### config.mk
export PLATFORM = ihp-sg13g2
export DESIGN_NAME = minicpu_sequencer_flat
export DESIGN_NICKNAME = d
export VERILOG_FILES = /design/src/rtl/minicpu_pkg.sv /design/src/rtl/minicpu_sequencer_if.sv /design/src/rtl/minicpu_prog_mem.sv /design/src/rtl/minicpu_sequencer.sv /design/src/flat_wrapper.sv
export SDC_FILE = /design/constraint.sdc
export NUM_CORES = 1
export LEC_CHECK = 0
export ABC_CLOCK_PERIOD_IN_PS = 1600
export BUFFER_PORTS_ARGS = -buffer_cell sg13g2_buf_4
export CORE_MARGIN = 20
export CORE_UTILIZATION = 34
export CTS_CLUSTER_SIZE = 4
export DETAILED_ROUTE_END_ITERATION = 6
export REMOVE_ABC_BUFFERS = 1
export SLEW_MARGIN = 20
export SYNTH_ARGS = -nofsm -noshare
export SYNTH_HDL_FRONTEND = slang
export SYNTH_SLANG_ARGS = --single-unit
### constraint.sdc
create_clock -name clk -period 1.6 [get_ports clk]
set_input_delay 0.32 -clock clk [delete_from_list [all_inputs] [get_ports clk]]
set_output_delay 0.32 -clock clk [all_outputs]
set_load 0.02 [all_outputs]
### src/rtl/minicpu_pkg.sv
// Shared definitions for the MiniCPU program sequencer: opcodes, instruction
// field positions and the sequencer state encoding.
package minicpu_pkg;

   localparam logic [2:0] OP_ADD = 3'b000;
   localparam logic [2:0] OP_SUB = 3'b001;

   localparam int unsigned OPCODE_MSB   = 15;
   localparam int unsigned OPCODE_LSB   = 13;
   localparam int unsigned WR_ADDR_MSB  = 12;
   localparam int unsigned WR_ADDR_LSB  = 11;
   localparam int unsigned RD_ADDR1_MSB = 10;
   localparam int unsigned RD_ADDR1_LSB = 9;
   localparam int unsigned RD_ADDR2_MSB = 8;
   localparam int unsigned RD_ADDR2_LSB = 7;
   localparam int unsigned WR_DATA_MSB  = 6;
   localparam int unsigned WR_DATA_LSB  = 3;
   localparam int unsigned HALT_BIT     = 2;

   typedef enum logic [1:0] {
      StIdle,
      StFetch,
      StIssue,
      StDone
   } seq_state_e;

endpackage

### src/rtl/minicpu_sequencer_if.sv
// Control port between the sequencer (master) and the MiniCPU datapath (slave).
interface minicpu_sequencer_if;

   logic       instr_valid;
   logic [2:0] opcode;
   logic [1:0] wr_addr;
   logic [1:0] rd_addr1;
   logic [1:0] rd_addr2;
   logic [3:0] wr_data;
   logic [3:0] alu_result;

   modport master (
      output instr_valid, opcode, wr_addr, rd_addr1, rd_addr2, wr_data,
      input  alu_result
   );

   modport slave (
      input  instr_valid, opcode, wr_addr, rd_addr1, rd_addr2, wr_data,
      output alu_result
   );

endinterface

### src/rtl/minicpu_prog_mem.sv
// DEPTH x 16 instruction store: one write port, synchronous read with read
// enable; the read register is cleared on reset, the array is not.
module minicpu_prog_mem #(
   parameter int unsigned AW = 4
) (
   input  logic          clk,
   input  logic          rst,
   input  logic          we,
   input  logic [AW-1:0] waddr,
   input  logic [15:0]   wdata,
   input  logic          re,
   input  logic [AW-1:0] raddr,
   output logic [15:0]   rdata
);

   localparam int unsigned DEPTH = 2 ** AW;

   logic [15:0] mem [DEPTH];

   always_ff @(posedge clk) begin
      if (we) begin
         mem[waddr] <= wdata;
      end
   end

   // rdata only moves on a read, so it doubles as the held instruction word
   always_ff @(posedge clk) begin
      if (rst) begin
         rdata <= '0;
      end else if (re) begin
         rdata <= mem[raddr];
      end
   end

endmodule

### src/rtl/minicpu_sequencer.sv
// Fetch/issue sequencer driving the MiniCPU control port from a writable store.
// Optional signature trace over alu_result is enabled by MINICPU_SEQ_TRACE_EN.
module minicpu_sequencer
   import minicpu_pkg::*;
#(
   parameter int unsigned AW          = 4,
   parameter int unsigned HOLD_CYCLES = 1
) (
   input  logic                clk,
   input  logic                rst,
   input  logic                prog_we,
   input  logic [AW-1:0]       prog_addr,
   input  logic [15:0]         prog_data,
   input  logic                start,
   output logic                busy,
   output logic                done,
   output logic [AW-1:0]       pc,
   minicpu_sequencer_if.master cpu
`ifdef MINICPU_SEQ_TRACE_EN
   ,
   output logic [3:0]          sig,
   output logic [AW:0]         sig_count
`endif
);

   seq_state_e  state;
   logic [3:0]  hold_cnt;
   logic [15:0] instr;
   logic        instr_valid;
   logic        last_hold;
   logic        stop;

   assign last_hold = (state == StIssue) && (hold_cnt == 4'(HOLD_CYCLES - 1));
   assign stop      = instr[HALT_BIT] || (pc == {AW{1'b1}});

   minicpu_prog_mem #(
      .AW(AW)
   ) u_prog_mem (
      .clk   (clk),
      .rst   (rst),
      .we    (prog_we && !busy),
      .waddr (prog_addr),
      .wdata (prog_data),
      .re    (state == StFetch),
      .raddr (pc),
      .rdata (instr)
   );

   always_ff @(posedge clk) begin
      if (rst) begin
         state       <= StIdle;
         pc          <= '0;
         busy        <= 1'b0;
         done        <= 1'b0;
         instr_valid <= 1'b0;
         hold_cnt    <= '0;
      end else begin
         unique case (state)
            StIdle, StDone: begin
               if (start) begin
                  state <= StFetch;
                  pc    <= '0;
                  busy  <= 1'b1;
                  done  <= 1'b0;
               end
            end
            StFetch: begin
               state       <= StIssue;
               instr_valid <= 1'b1;
               hold_cnt    <= '0;
            end
            StIssue: begin
               if (last_hold) begin
                  instr_valid <= 1'b0;
                  if (stop) begin
                     state <= StDone;
                     busy  <= 1'b0;
                     done  <= 1'b1;
                  end else begin
                     state <= StFetch;
                     pc    <= pc + AW'(1);
                  end
               end else begin
                  hold_cnt <= hold_cnt + 4'd1;
               end
            end
            default: state <= StIdle;
         endcase
      end
   end

   assign cpu.instr_valid = instr_valid;
   assign cpu.opcode      = instr[OPCODE_MSB:OPCODE_LSB];
   assign cpu.wr_addr     = instr[WR_ADDR_MSB:WR_ADDR_LSB];
   assign cpu.rd_addr1    = instr[RD_ADDR1_MSB:RD_ADDR1_LSB];
   assign cpu.rd_addr2    = instr[RD_ADDR2_MSB:RD_ADDR2_LSB];
   assign cpu.wr_data     = instr[WR_DATA_MSB:WR_DATA_LSB];

   logic unused_rsvd;
   assign unused_rsvd = ^instr[1:0];

`ifdef MINICPU_SEQ_TRACE_EN
   always_ff @(posedge clk) begin
      if (rst || (start && (state == StIdle || state == StDone))) begin
         sig       <= '0;
         sig_count <= '0;
      end else if (last_hold) begin
         sig       <= {sig[2:0], sig[3]} ^ cpu.alu_result;
         sig_count <= sig_count + (AW + 1)'(1);
      end
   end
`else
   logic unused_alu;
   assign unused_alu = ^cpu.alu_result;
`endif

endmodule
### src/flat_wrapper.sv
// flat-port wrapper written by rule: the top's interface ports become plain ports
module minicpu_sequencer_flat import minicpu_pkg::*;
#(
   parameter int unsigned AW          = 4,
   parameter int unsigned HOLD_CYCLES = 1
)
  (clk, rst, prog_we, prog_addr, prog_data, start, busy, done, pc, cpu_instr_valid, cpu_opcode, cpu_wr_addr, cpu_rd_addr1, cpu_rd_addr2, cpu_wr_data, cpu_alu_result);
  minicpu_sequencer_if cpu_i ();
  input  logic clk;
  input  logic rst;
  input  logic prog_we;
  input  logic [AW-1:0] prog_addr;
  input  logic [15:0] prog_data;
  input  logic start;
  output logic busy;
  output logic done;
  output logic [AW-1:0] pc;
  output wire logic [$bits(cpu_i.instr_valid)-1:0] cpu_instr_valid;
  output wire logic [$bits(cpu_i.opcode)-1:0] cpu_opcode;
  output wire logic [$bits(cpu_i.wr_addr)-1:0] cpu_wr_addr;
  output wire logic [$bits(cpu_i.rd_addr1)-1:0] cpu_rd_addr1;
  output wire logic [$bits(cpu_i.rd_addr2)-1:0] cpu_rd_addr2;
  output wire logic [$bits(cpu_i.wr_data)-1:0] cpu_wr_data;
  input wire logic [$bits(cpu_i.alu_result)-1:0] cpu_alu_result;
  assign cpu_instr_valid = cpu_i.instr_valid;
  assign cpu_opcode = cpu_i.opcode;
  assign cpu_wr_addr = cpu_i.wr_addr;
  assign cpu_rd_addr1 = cpu_i.rd_addr1;
  assign cpu_rd_addr2 = cpu_i.rd_addr2;
  assign cpu_wr_data = cpu_i.wr_data;
  assign cpu_i.alu_result = cpu_alu_result;
  minicpu_sequencer #(.AW(AW), .HOLD_CYCLES(HOLD_CYCLES)) u_core (.clk(clk), .rst(rst), .prog_we(prog_we), .prog_addr(prog_addr), .prog_data(prog_data), .start(start), .busy(busy), .done(done), .pc(pc), .cpu(cpu_i));
endmodule
==> impl_metrics.json, run 1 <==
{
  "worst_r2r_path_depth": 7,
  "critical_path_cell_list": "buf_4, buf_1, buf_4, buf_4",
  "wl_um": 43390,
  "setup_ws_ns": 0.1594,
  "dpl_worst_slack_ns": 0.2029,
  "leading_cell_types_in_the_layout_fill_and_taps_excluded": "mux2_1 (253), tiehi (251), dfrbpq_1 (250)",
  "setup_tns_ns": 0,
  "cts_tree": "built",
  "grt_pass1_wl_um": 65380,
  "ys_top_cells_by_area": "dfrbpq_1 (56%), mux2_1 (21%), o21ai_1 (3.5%), nand2b_1 (2.1%), nor2_1 (2.0%)",
  "fin_cells": 1412,
  "p_sw_mw": 3.857,
  "cpMaxStageDelayCell": "dfrbpq_2",
  "dp_cells": 1330,
  "clock_latency_on_the_worst_skew_pair_ns": 0.39,
  "sequential_cell_area_um2": 12300,
  "final-hold-violation-count": 0,
  "internal_cell_power_mw": 18.94,
  "synth_seq_area_share_pct": 56.21,
  "tapcell.inserted": 0,
  "route.antenna.remaining_nets": 0,
  "layout.cells.most_common": "mux2_1",
  "synth_seq_cells": 251,
  "clockPowerShare_pct": 43.4,
  "gpl.final_weighted_congestion": 0.4705,
  "timing.critical_path.required_ns": 1.28,
  "achievable-frequency_mhz": 694.2,
  "final_nets": 1440,
  "setup_violations": 0,
  "clock_sinks": 251,
  "power_per_cell_area_nw_per_um2": 810.8,
  "multi_input_comb_area_um2": 8446,
  "grt_max_degree": 17,
  "detail_route.vias_per_cell": 5.787,
  "wl_metal2_um": 22170,
  "antenna_cells": 0,
  "buffer_ports.inserted": 41,
  "power.ir.vdd_worst_v": 0.009863,
  "die_area_um2": 86230,
  "capturing_point_of_the_worst_reg2reg_path": "u_core.u_prog_mem.rdata[2]",
  "clock_skew_ns": 0.009876,
  "post_synth_instance_area_um2": 21880,
  "metal4WireLength_um": 788,
  "critPathLaunchType": "flip-flop",
  "antenna_found_initial": 0,
  "hold_depth": 3,
  "critical_path.endpoint": "pc[0]",
  "timing.hold.worst.class": "input pin to flip-flop",
  "detailedPlacementHpwl_um": 31240,
  "critical_path.max_stage_delay_ns": 0.21,
  "n_fill_cell": 3616,
  "number_of_max_fanout_violations_in_the_final_report": 1,
  "drtPass1Iterations": 4,
  "maxCapViolCount": 0,
  "vias_in_the_first_global_route": 8783,
  "design.portCount": 48,
  "cts_max_path_buffers": 3,
  "critPathLaunch": "u_core.pc[0]",
  "clkTransAtPathRegs_ns": 0.02,
  "globalRoute.totalOverflow": 0,
  "worst_hold_slack_ns": 0.1211,
  "die_y_um": 293.7,
  "floorplan.initialDensity_pct": 34.60,
  "final_total_pwr_mw": 22.80,
  "min_period_ns": 1.441,
  "synth.yosys.warnings": 1,
  "switching_share_pct": 16.92,
  "power.share.sequential_pct": 48.2,
  "row_count": 66,
  "finished_core_util_pct": 44.47,
  "number_of_setup_buffers_added_after_cts": 0,
  "final_layout_size_suffix_gt1_share_pct": 14.24,
  "worstSetupEndpointType": "primary output",
  "die_w_um": 293.7,
  "period_utilization_pct": 90.04,
  "route.detailed.wl_per_inst_um": 30.73,
  "flow.area_growth_from_synthesis_pct": 28.54,
  "synth_top_area_cell": "dfrbpq_1",
  "result_of_the_run": "finished with violations",
  "post-route-cell-area_um2": 28120,
  "yosysTopAreaCellShare_pct": 56.21,
  "critical-path-top-cell-by-count": "buf_4",
  "power_share_of_the_combinational_group_pct": 8.4,
  "timing.critical_path.fanout_max": 8,
  "cts_htree_levels": 4,
  "synthDistinctLibCells": 36,
  "worstMarginPinSlew_ns": 0.3625,
  "postPlaceCellArea_um2": 24450,
  "timing_max_transition_violations_final": 0,
  "violated_checks": "max-fanout violations",
  "synth_top_flop_cell": "dfrbpq_1",
  "timing_worst_setup_path_type": "flip-flop to primary output",
  "worstReg2RegStart": "u_core.pc[1]",
  "topRoutingLayerUsed": "Metal4",
  "detailroute.via_count": 8171,
  "drt_iter0_markers": 344,
  "remaining_drc_errors": 0,
  "grt_util_all_layers_pct": 6.668,
  "synth_cells": 1007,
  "slew_headroom_pct": 85.54,
  "p_leak_nw": 2414,
  "wl_metal3_um": 20440,
  "cp_data_arrival_time_ns": 1.12,
  "setup_repair_after_global_routing_missed_its_margin": "no",
  "cts-root-buf": "buf_8",
  "clock_buffers_created_by_tritoncts": 80,
  "coreArea_um2": 63230,
  "slack_of_the_worst_reg_to_reg_path_ns": 0.24,
  "syn-mean-instance-area_um2": 21.72
}
==> worst min path at each step <==
stage                                               end                           from  slack, ns
after detailed placement    u_core.u_prog_mem.mem[7][7]    u_core.u_prog_mem.mem[7][7]       0.30
after floorplan           u_core.u_prog_mem.mem[15][10]  u_core.u_prog_mem.mem[15][10]       0.28
after global routing       u_core.u_prog_mem.mem[15][5]                   prog_data[5]       0.08
after global placement                      u_core.done                    u_core.done       0.29
final                      u_core.u_prog_mem.mem[15][5]                   prog_data[5]       0.12
after CTS                  u_core.u_prog_mem.mem[15][5]                   prog_data[5]        0.1
==> what timing repair did <==
action | in CTS | in global routing
pin swaps | 0 | 0
hold buffers | 0 | 0
endpoints found under the hold margin | 0 | 0
gates resized for setup | 1 | 3
setup endpoints to repair | 1 | 1
==> routing by layer <==
| metal | global-route usage [%] | vias up |
|---|---|---|
| Metal1 | - | 4310 |
| Metal2 | 15.51 | 3744 |
| Metal4 | 0 | 0 |
| Metal3 | 11.52 | 117 |
| Metal5 | 0 | - |
==> Yosys cell counts (2+ instances only) <==
cell type,number
or4_1,3
buf_2,25
inv_1,10
nand3_1,14
a21oi_1,21
nand2_2,2
nand2_1,36
and2_1,9
buf_1,56
nor3_2,5
mux2_1,253
nand2b_2,2
dfrbpq_1,251
a221oi_1,7
and3_1,2
a22oi_1,20
or2_1,8
inv_2,2
nor2_2,14
o21ai_1,84
buf_8,5
nand2b_1,51
nor2b_1,3
nor3_1,5
nor2_1,60
nand3b_1,4
nand4_1,18
a21o_1,3
buf_4,18
mux4_1,10
==> critical path, delay by kind of cell, from the launching register on <==
kind	cells	cell delay, ns
buffers and inverters	4	0.52
DFF	1	0.21
==> power groups by stage <==
stage / registers [mW] / clock network (mW) / logic (mW)
6_report: 11.0 / 9.89 / 1.91
5_1_grt: 11.1 / 10.2 / 2.10
4_1_cts: 11.0 / 9.93 / 1.91
3_5_place_dp: 11.0 / 0 / 1.88
3_3_place_gp: 11.0 / 0 / 1.84
2_1_floorplan: 10.9 / 0 / 1.40
==> layout make-up <==
cell class	instances	share of cell area (%)
Multi-Input combinational cell	638	30.04
Tie cell	251	6.478
Sequential cell	251	43.73
Clock buffer	81	12.99
Timing Repair Buffer	178	6.498
Inverter	12	0.2452
Clock inverter	1	0.01936
==> registers in the layout, summed over array words and instances, names as in the netlist <==
register	cells
u_core.busy	1
u_core.cpu.instr_valid	1
u_core.done	1
u_core.hold_cnt	4
u_core.pc	4
u_core.state	2
u_core.u_prog_mem.mem	224
u_core.u_prog_mem.rdata	14
==> cell families after synthesis <==
| family | after synthesis | share of synthesized area (%) |
|---|---|---|
| buf+inv | 117 | 5.151 |
| other cells | 1 | 0.03318 |
| compound gates | 136 | 6.051 |
| flops | 251 | 56.21 |
| simple gates | 239 | 9.829 |
| mux | 263 | 22.73 |
(Power assumes the default switching activity.)
==> run 2, diff against run 1 <==
Settings changed: GPL_TIMING_DRIVEN from default to 1, PLACE_DENSITY_LB_ADDON from default to 0.15.
==> impl_metrics.json, run 2 (synthesis gave the netlist of run 1 again) <==
{
  "largest_register_ff_count": 224,
  "achievable-frequency_mhz": 674.7,
  "route.detailed.wl_per_inst_um": 32.00,
  "slack_of_the_worst_reg_to_reg_path_ns": 0.22,
  "final-hold-violation-count": 0,
  "drtPass1Iterations": 4,
  "row_count": 66,
  "detail_route.vias_per_cell": 5.707,
  "timing.critical_path.required_ns": 1.28,
  "metal4WireLength_um": 602,
  "worst_hold_slack_ns": 0.1256,
  "largestRegisters": "u_core.u_prog_mem.mem (224), u_core.u_prog_mem.rdata (14)",
  "cts-root-buf": "buf_8",
  "post_cts_hold_fix_bufs": 0,
  "result_of_the_run": "finished with violations",
  "setup_ws_ns": 0.1178,
  "leading_cell_types_in_the_layout_fill_and_taps_excluded": "mux2_1 (253), tiehi (251), dfrbpq_1 (249)",
  "dpl_worst_slack_ns": 0.1849,
  "final_layout_size_suffix_gt1_share_pct": 14.07,
  "buffer_ports.inserted": 41,
  "clock_sinks": 251,
  "worstSetupEndpointType": "primary output",
  "critical_path_cell_list": "buf_4, buf_1, buf_4, buf_4",
  "clock_buffers_created_by_tritoncts": 80,
  "detailedPlacementHpwl_um": 32630,
  "violated_checks": "max-fanout violations",
  "timing_worst_setup_path_type": "flip-flop to primary output",
  "setup_violations": 0,
  "gpl.final_weighted_congestion": 0.4741,
  "antenna_cells": 0,
  "critPathLaunchType": "flip-flop",
  "top_reg_by_flops": "u_core.u_prog_mem.mem",
  "critPathLaunch": "u_core.pc[0]",
  "cts_htree_levels": 4,
  "min_period_ns": 1.482,
  "worstReg2RegStart": "u_core.pc[2]",
  "drt_iter0_markers": 312,
  "setup_repair_after_global_routing_missed_its_margin": "no",
  "slew_headroom_pct": 86.76,
  "remaining_drc_errors": 0,
  "wl_metal2_um": 21970,
  "period_utilization_pct": 92.64,
  "critical_path.max_stage_delay_ns": 0.25,
  "cp_data_arrival_time_ns": 1.16,
  "design.portCount": 48,
  "grt_max_degree": 17,
  "clock_skew_ns": 0.01820,
  "p_leak_nw": 2408,
  "wl_um": 45260,
  "route.antenna.remaining_nets": 0,
  "wl_metal3_um": 22680,
  "critical-path-top-cell-by-count": "buf_4",
  "die_w_um": 293.7,
  "floorplan.initialDensity_pct": 34.60,
  "capturing_point_of_the_worst_reg2reg_path": "u_core.u_prog_mem.rdata[9]",
  "cts_max_path_buffers": 3,
  "clkTransAtPathRegs_ns": 0.02,
  "maxCapViolCount": 0,
  "final_nets": 1442,
  "topRoutingLayerUsed": "Metal4",
  "clock_latency_on_the_worst_skew_pair_ns": 0.40,
  "grt_pass1_wl_um": 66250,
  "finished_core_util_pct": 44.45,
  "setup_tns_ns": 0,
  "die_y_um": 293.7,
  "worstMarginPinSlew_ns": 0.3319,
  "detailroute.via_count": 8069,
  "power_per_cell_area_nw_per_um2": 811.1,
  "cts_tree": "built",
  "tapcell.inserted": 0,
  "layout.cells.most_common": "mux2_1",
  "flow.area_growth_from_synthesis_pct": 28.47,
  "coreArea_um2": 63230,
  "timing.hold.worst.class": "input pin to flip-flop",
  "timing_max_transition_violations_final": 0,
  "critical_path.endpoint": "pc[0]",
  "number_of_max_fanout_violations_in_the_final_report": 1,
  "antenna_found_initial": 0,
  "vias_in_the_first_global_route": 8747,
  "timing.critical_path.fanout_max": 8,
  "globalRoute.totalOverflow": 0,
  "grt_util_all_layers_pct": 6.913,
  "final_total_pwr_mw": 22.80,
  "power.ir.vdd_worst_v": 0.008854,
  "worst_r2r_path_depth": 7,
  "cpMaxStageDelayCell": "dfrbpq_2",
  "die_area_um2": 86230
}
## run 2: final cells by class
type | count | area, um2
sequential | 251 | 12300
clock inverter | 1 | 5.443
fill | 3647 | 35120
tie | 251 | 1822
inverter | 12 | 68.95
clock buffer | 81 | 3652
timing repair buffer | 180 | 1811
multi-input combinational | 638 | 8446
## run 2: worst max-delay path: cells and delay by family (launching register included)
family,cells,cell delay [ns]
buffers and inverters,4,0.53
DFF,1,0.25
## run 2: timing repair
item	4_1_cts	5_1_grt
endpoints found under the setup margin	2	3
hold endpoints to repair	0	0
gates resized for setup	4	3
setup buffers	0	0
## run 2: worst min path at each step
stage	startpoint	to	slack, ns	cells after the start
6_report	prog_data[3]	u_core.u_prog_mem.mem[12][3]	0.13	2
5_1_grt	prog_data[3]	u_core.u_prog_mem.mem[12][3]	0.03	2
4_1_cts	start	u_core.state[0]	0.09	3
3_5_place_dp	u_core.u_prog_mem.mem[15][5]	u_core.u_prog_mem.mem[15][5]	0.30	2
3_3_place_gp	u_core.done	u_core.done	0.30	2
2_1_floorplan	u_core.u_prog_mem.mem[15][10]	u_core.u_prog_mem.mem[15][10]	0.28	2
## run 2: per-stage QoR
step,instance area (um2),cells
final,28110,1414
after global routing,28110,1414
after global placement,24420,1332
after CTS,28090,1414
after floorplan,22630,1152
after detailed placement,24420,1332
## run 2: layer usage
layer	vias to the layer above	GRT usage, %
Metal5	-	0
Metal3	75	12.71
Metal2	3684	15.04
Metal4	0	0.07995
Metal1	4310	-
## run 2: power breakdown
| part | total (mW) | internal, mW | switching, mW |
|---|---|---|---|
| logic | 1.90 | 1.17 | 0.727 |
| registers | 11.0 | 10.5 | 0.491 |
| clock network | 9.92 | 7.28 | 2.63 |
| total | 22.8 | 18.9 | 3.85 |
==> run 3, diff against run 2 <==
Settings changed: SYNTH_HIERARCHICAL from default to 1.
==> impl_metrics.json, run 3 <==
{
  "layout.cells.most_common": "tiehi",
  "wl_metal2_um": 21880,
  "dp_cells": 1377,
  "detail_route.vias_per_cell": 5.626,
  "vias_in_the_first_global_route": 9007,
  "critical_path.max_stage_delay_ns": 0.21,
  "setup_violations": 0,
  "cts-root-buf": "buf_8",
  "flow.area_growth_from_synthesis_pct": 26.47,
  "hold_end": "u_core/busy",
  "route.detailed.wl_per_inst_um": 30.05,
  "period_utilization_pct": 92.90,
  "power_per_cell_area_nw_per_um2": 799.6,
  "worst_r2r_path_depth": 7,
  "capturing_point_of_the_worst_reg2reg_path": "u_core/u_prog_mem/rdata[2]",
  "critical_path_cell_list": "buf_8, buf_8, buf_2, buf_4, buf_4",
  "timing_worst_setup_path_type": "flip-flop to primary output",
  "timing.critical_path.fanout_max": 8,
  "wl_um": 43850,
  "grt_util_all_layers_pct": 6.643,
  "final_nets": 1487,
  "detailroute.via_count": 8209,
  "hold_path_startpoint": "rst",
  "drt_iter0_markers": 268,
  "achievable-frequency_mhz": 672.8,
  "n_fill_cell": 3825,
  "final_layout_size_suffix_gt1_share_pct": 14.19,
  "cts_max_path_buffers": 3,
  "dpl_worst_slack_ns": 0.009084,
  "cp_top_family": "buffers and inverters",
  "globalRoute.totalOverflow": 0,
  "timing_max_transition_violations_final": 0,
  "post_cts_hold_fix_bufs": 0,
  "syn-mean-instance-area_um2": 21.19,
  "timing.critical_path.required_ns": 1.28,
  "coreArea_um2": 64790,
  "number_of_setup_buffers_added_after_cts": 0,
  "final_total_pwr_mw": 22.56,
  "tapcell.inserted": 0,
  "violated_checks": "max-fanout violations",
  "critPathLaunchType": "flip-flop",
  "maxCapViolCount": 0,
  "cp_data_arrival_time_ns": 1.17,
  "die_w_um": 296.2,
  "floorplan.initialDensity_pct": 34.43,
  "clock_sinks": 251,
  "remaining_drc_errors": 0,
  "cts_htree_levels": 4,
  "clock_skew_ns": 0.006279,
  "min_period_ns": 1.486,
  "slew_headroom_pct": 84.12,
  "design.portCount": 48,
  "setup_tns_ns": 0,
  "antenna_cells": 0,
  "grt_max_degree": 17,
  "die_area_um2": 87720,
  "synth_cells": 1053,
  "wl_metal3_um": 21790,
  "largest_register_ff_count": 224,
  "drtPass1Iterations": 6,
  "clock_latency_on_the_worst_skew_pair_ns": 0.39,
  "p_leak_nw": 2496,
  "timing.hold.worst.class": "input pin to flip-flop",
  "power.ir.vdd_worst_v": 0.01963,
  "multi_input_comb_area_um2": 8363,
  "leading_cell_types_in_the_layout_fill_and_taps_excluded": "tiehi (251), dfrbpq_1 (250), mux2_1 (210)",
  "worstSetupEndpointType": "primary output",
  "top_reg_by_flops": "u_core/u_prog_mem/mem",
  "setup_repair_after_global_routing_missed_its_margin": "no",
  "cpMaxStageDelayCell": "dfrbpq_2",
  "detailedPlacementHpwl_um": 31100,
  "clkTransAtPathRegs_ns": 0.02,
  "final-hold-violation-count": 0,
  "crit_buf_inv": 5,
  "number_of_max_fanout_violations_in_the_final_report": 1,
  "cts_tree": "built",
  "worstMarginPinSlew_ns": 0.3982,
  "die_y_um": 296.2,
  "metal4WireLength_um": 172,
  "post_synth_instance_area_um2": 22310,
  "route.antenna.remaining_nets": 0,
  "fin_cells": 1459,
  "buffer_ports.inserted": 41,
  "grt_pass1_wl_um": 65960,
  "synth.yosys.warnings": 5,
  "largestRegisters": "u_core/u_prog_mem/mem (224), u_core/u_prog_mem/rdata (14)",
  "clock_buffers_created_by_tritoncts": 80,
  "hold_depth": 2,
  "antenna_found_initial": 0,
  "slack_of_the_worst_reg_to_reg_path_ns": 0.20,
  "result_of_the_run": "finished with violations",
  "setup_ws_ns": 0.1136,
  "row_count": 67,
  "worstReg2RegStart": "u_core/state[0]",
  "gpl.final_weighted_congestion": 0.5040,
  "sequential_cell_area_um2": 12300
}
## run 3: metal layers
layer | track usage (%) | up-vias | part of all wire, %
Metal2 | 14.77 | 3726 | 50
Metal4 | 0 | 0 | 0.39
Metal5 | 0 | - | 0
Metal1 | - | 4434 | -
Metal3 | 12.01 | 49 | 50
## run 3: layout make-up
| type | count | area share, % |
|---|---|---|
| Clock buffer | 81 | 12.94 |
| Sequential cell | 251 | 43.58 |
| Inverter | 5 | 0.09645 |
| Timing Repair Buffer | 187 | 7.266 |
| Multi-Input combinational cell | 683 | 29.64 |
| Clock inverter | 1 | 0.01929 |
| Tie cell | 251 | 6.456 |
## run 3: repair_timing
| item | in CTS | in global routing |
|---|---|---|
| hold endpoints to repair | 0 | 0 |
| endpoints found under the setup margin | 1 | 1 |
| pin swaps | 0 | 0 |
| resized for setup | 2 | 1 |
## run 3: metrics by stage
| step | cell area [um2] | util [%] | hold slack (ns) |
|---|---|---|---|
| 5_1_grt | 28220 | 43.55 | 0.05426 |
| 4_1_cts | 28220 | 43.55 | 0.05715 |
| 3_5_place_dp | 24550 | 37.89 | 0.3059 |
| 2_1_floorplan | 22510 | - | 0.2968 |
| 3_3_place_gp | 24550 | 37.89 | 0.3059 |
| 6_report | 28220 | 43.55 | 0.09638 |
## run 3: worst max-delay path by stage
stage               slack (ns)                            to          from  cells past startpoint
global placement        -0.005  u_core/u_prog_mem/mem[6][10]       prog_we                      7
finish                    0.11                         pc[0]  u_core/pc[0]                      5
detailed placement       0.009  u_core/u_prog_mem/mem[6][11]       prog_we                      7
floorplan                -1.10                  u_core/pc[3]  u_core/pc[0]                      4
CTS                      0.004                         pc[0]  u_core/pc[0]                      5
global route             0.002                         pc[0]  u_core/pc[0]                      5
## run 3: power by group
part           internal [mW]  switching (mW)
Sequential              10.4           0.464
Combinational           1.14           0.630
Clock                   7.28            2.65
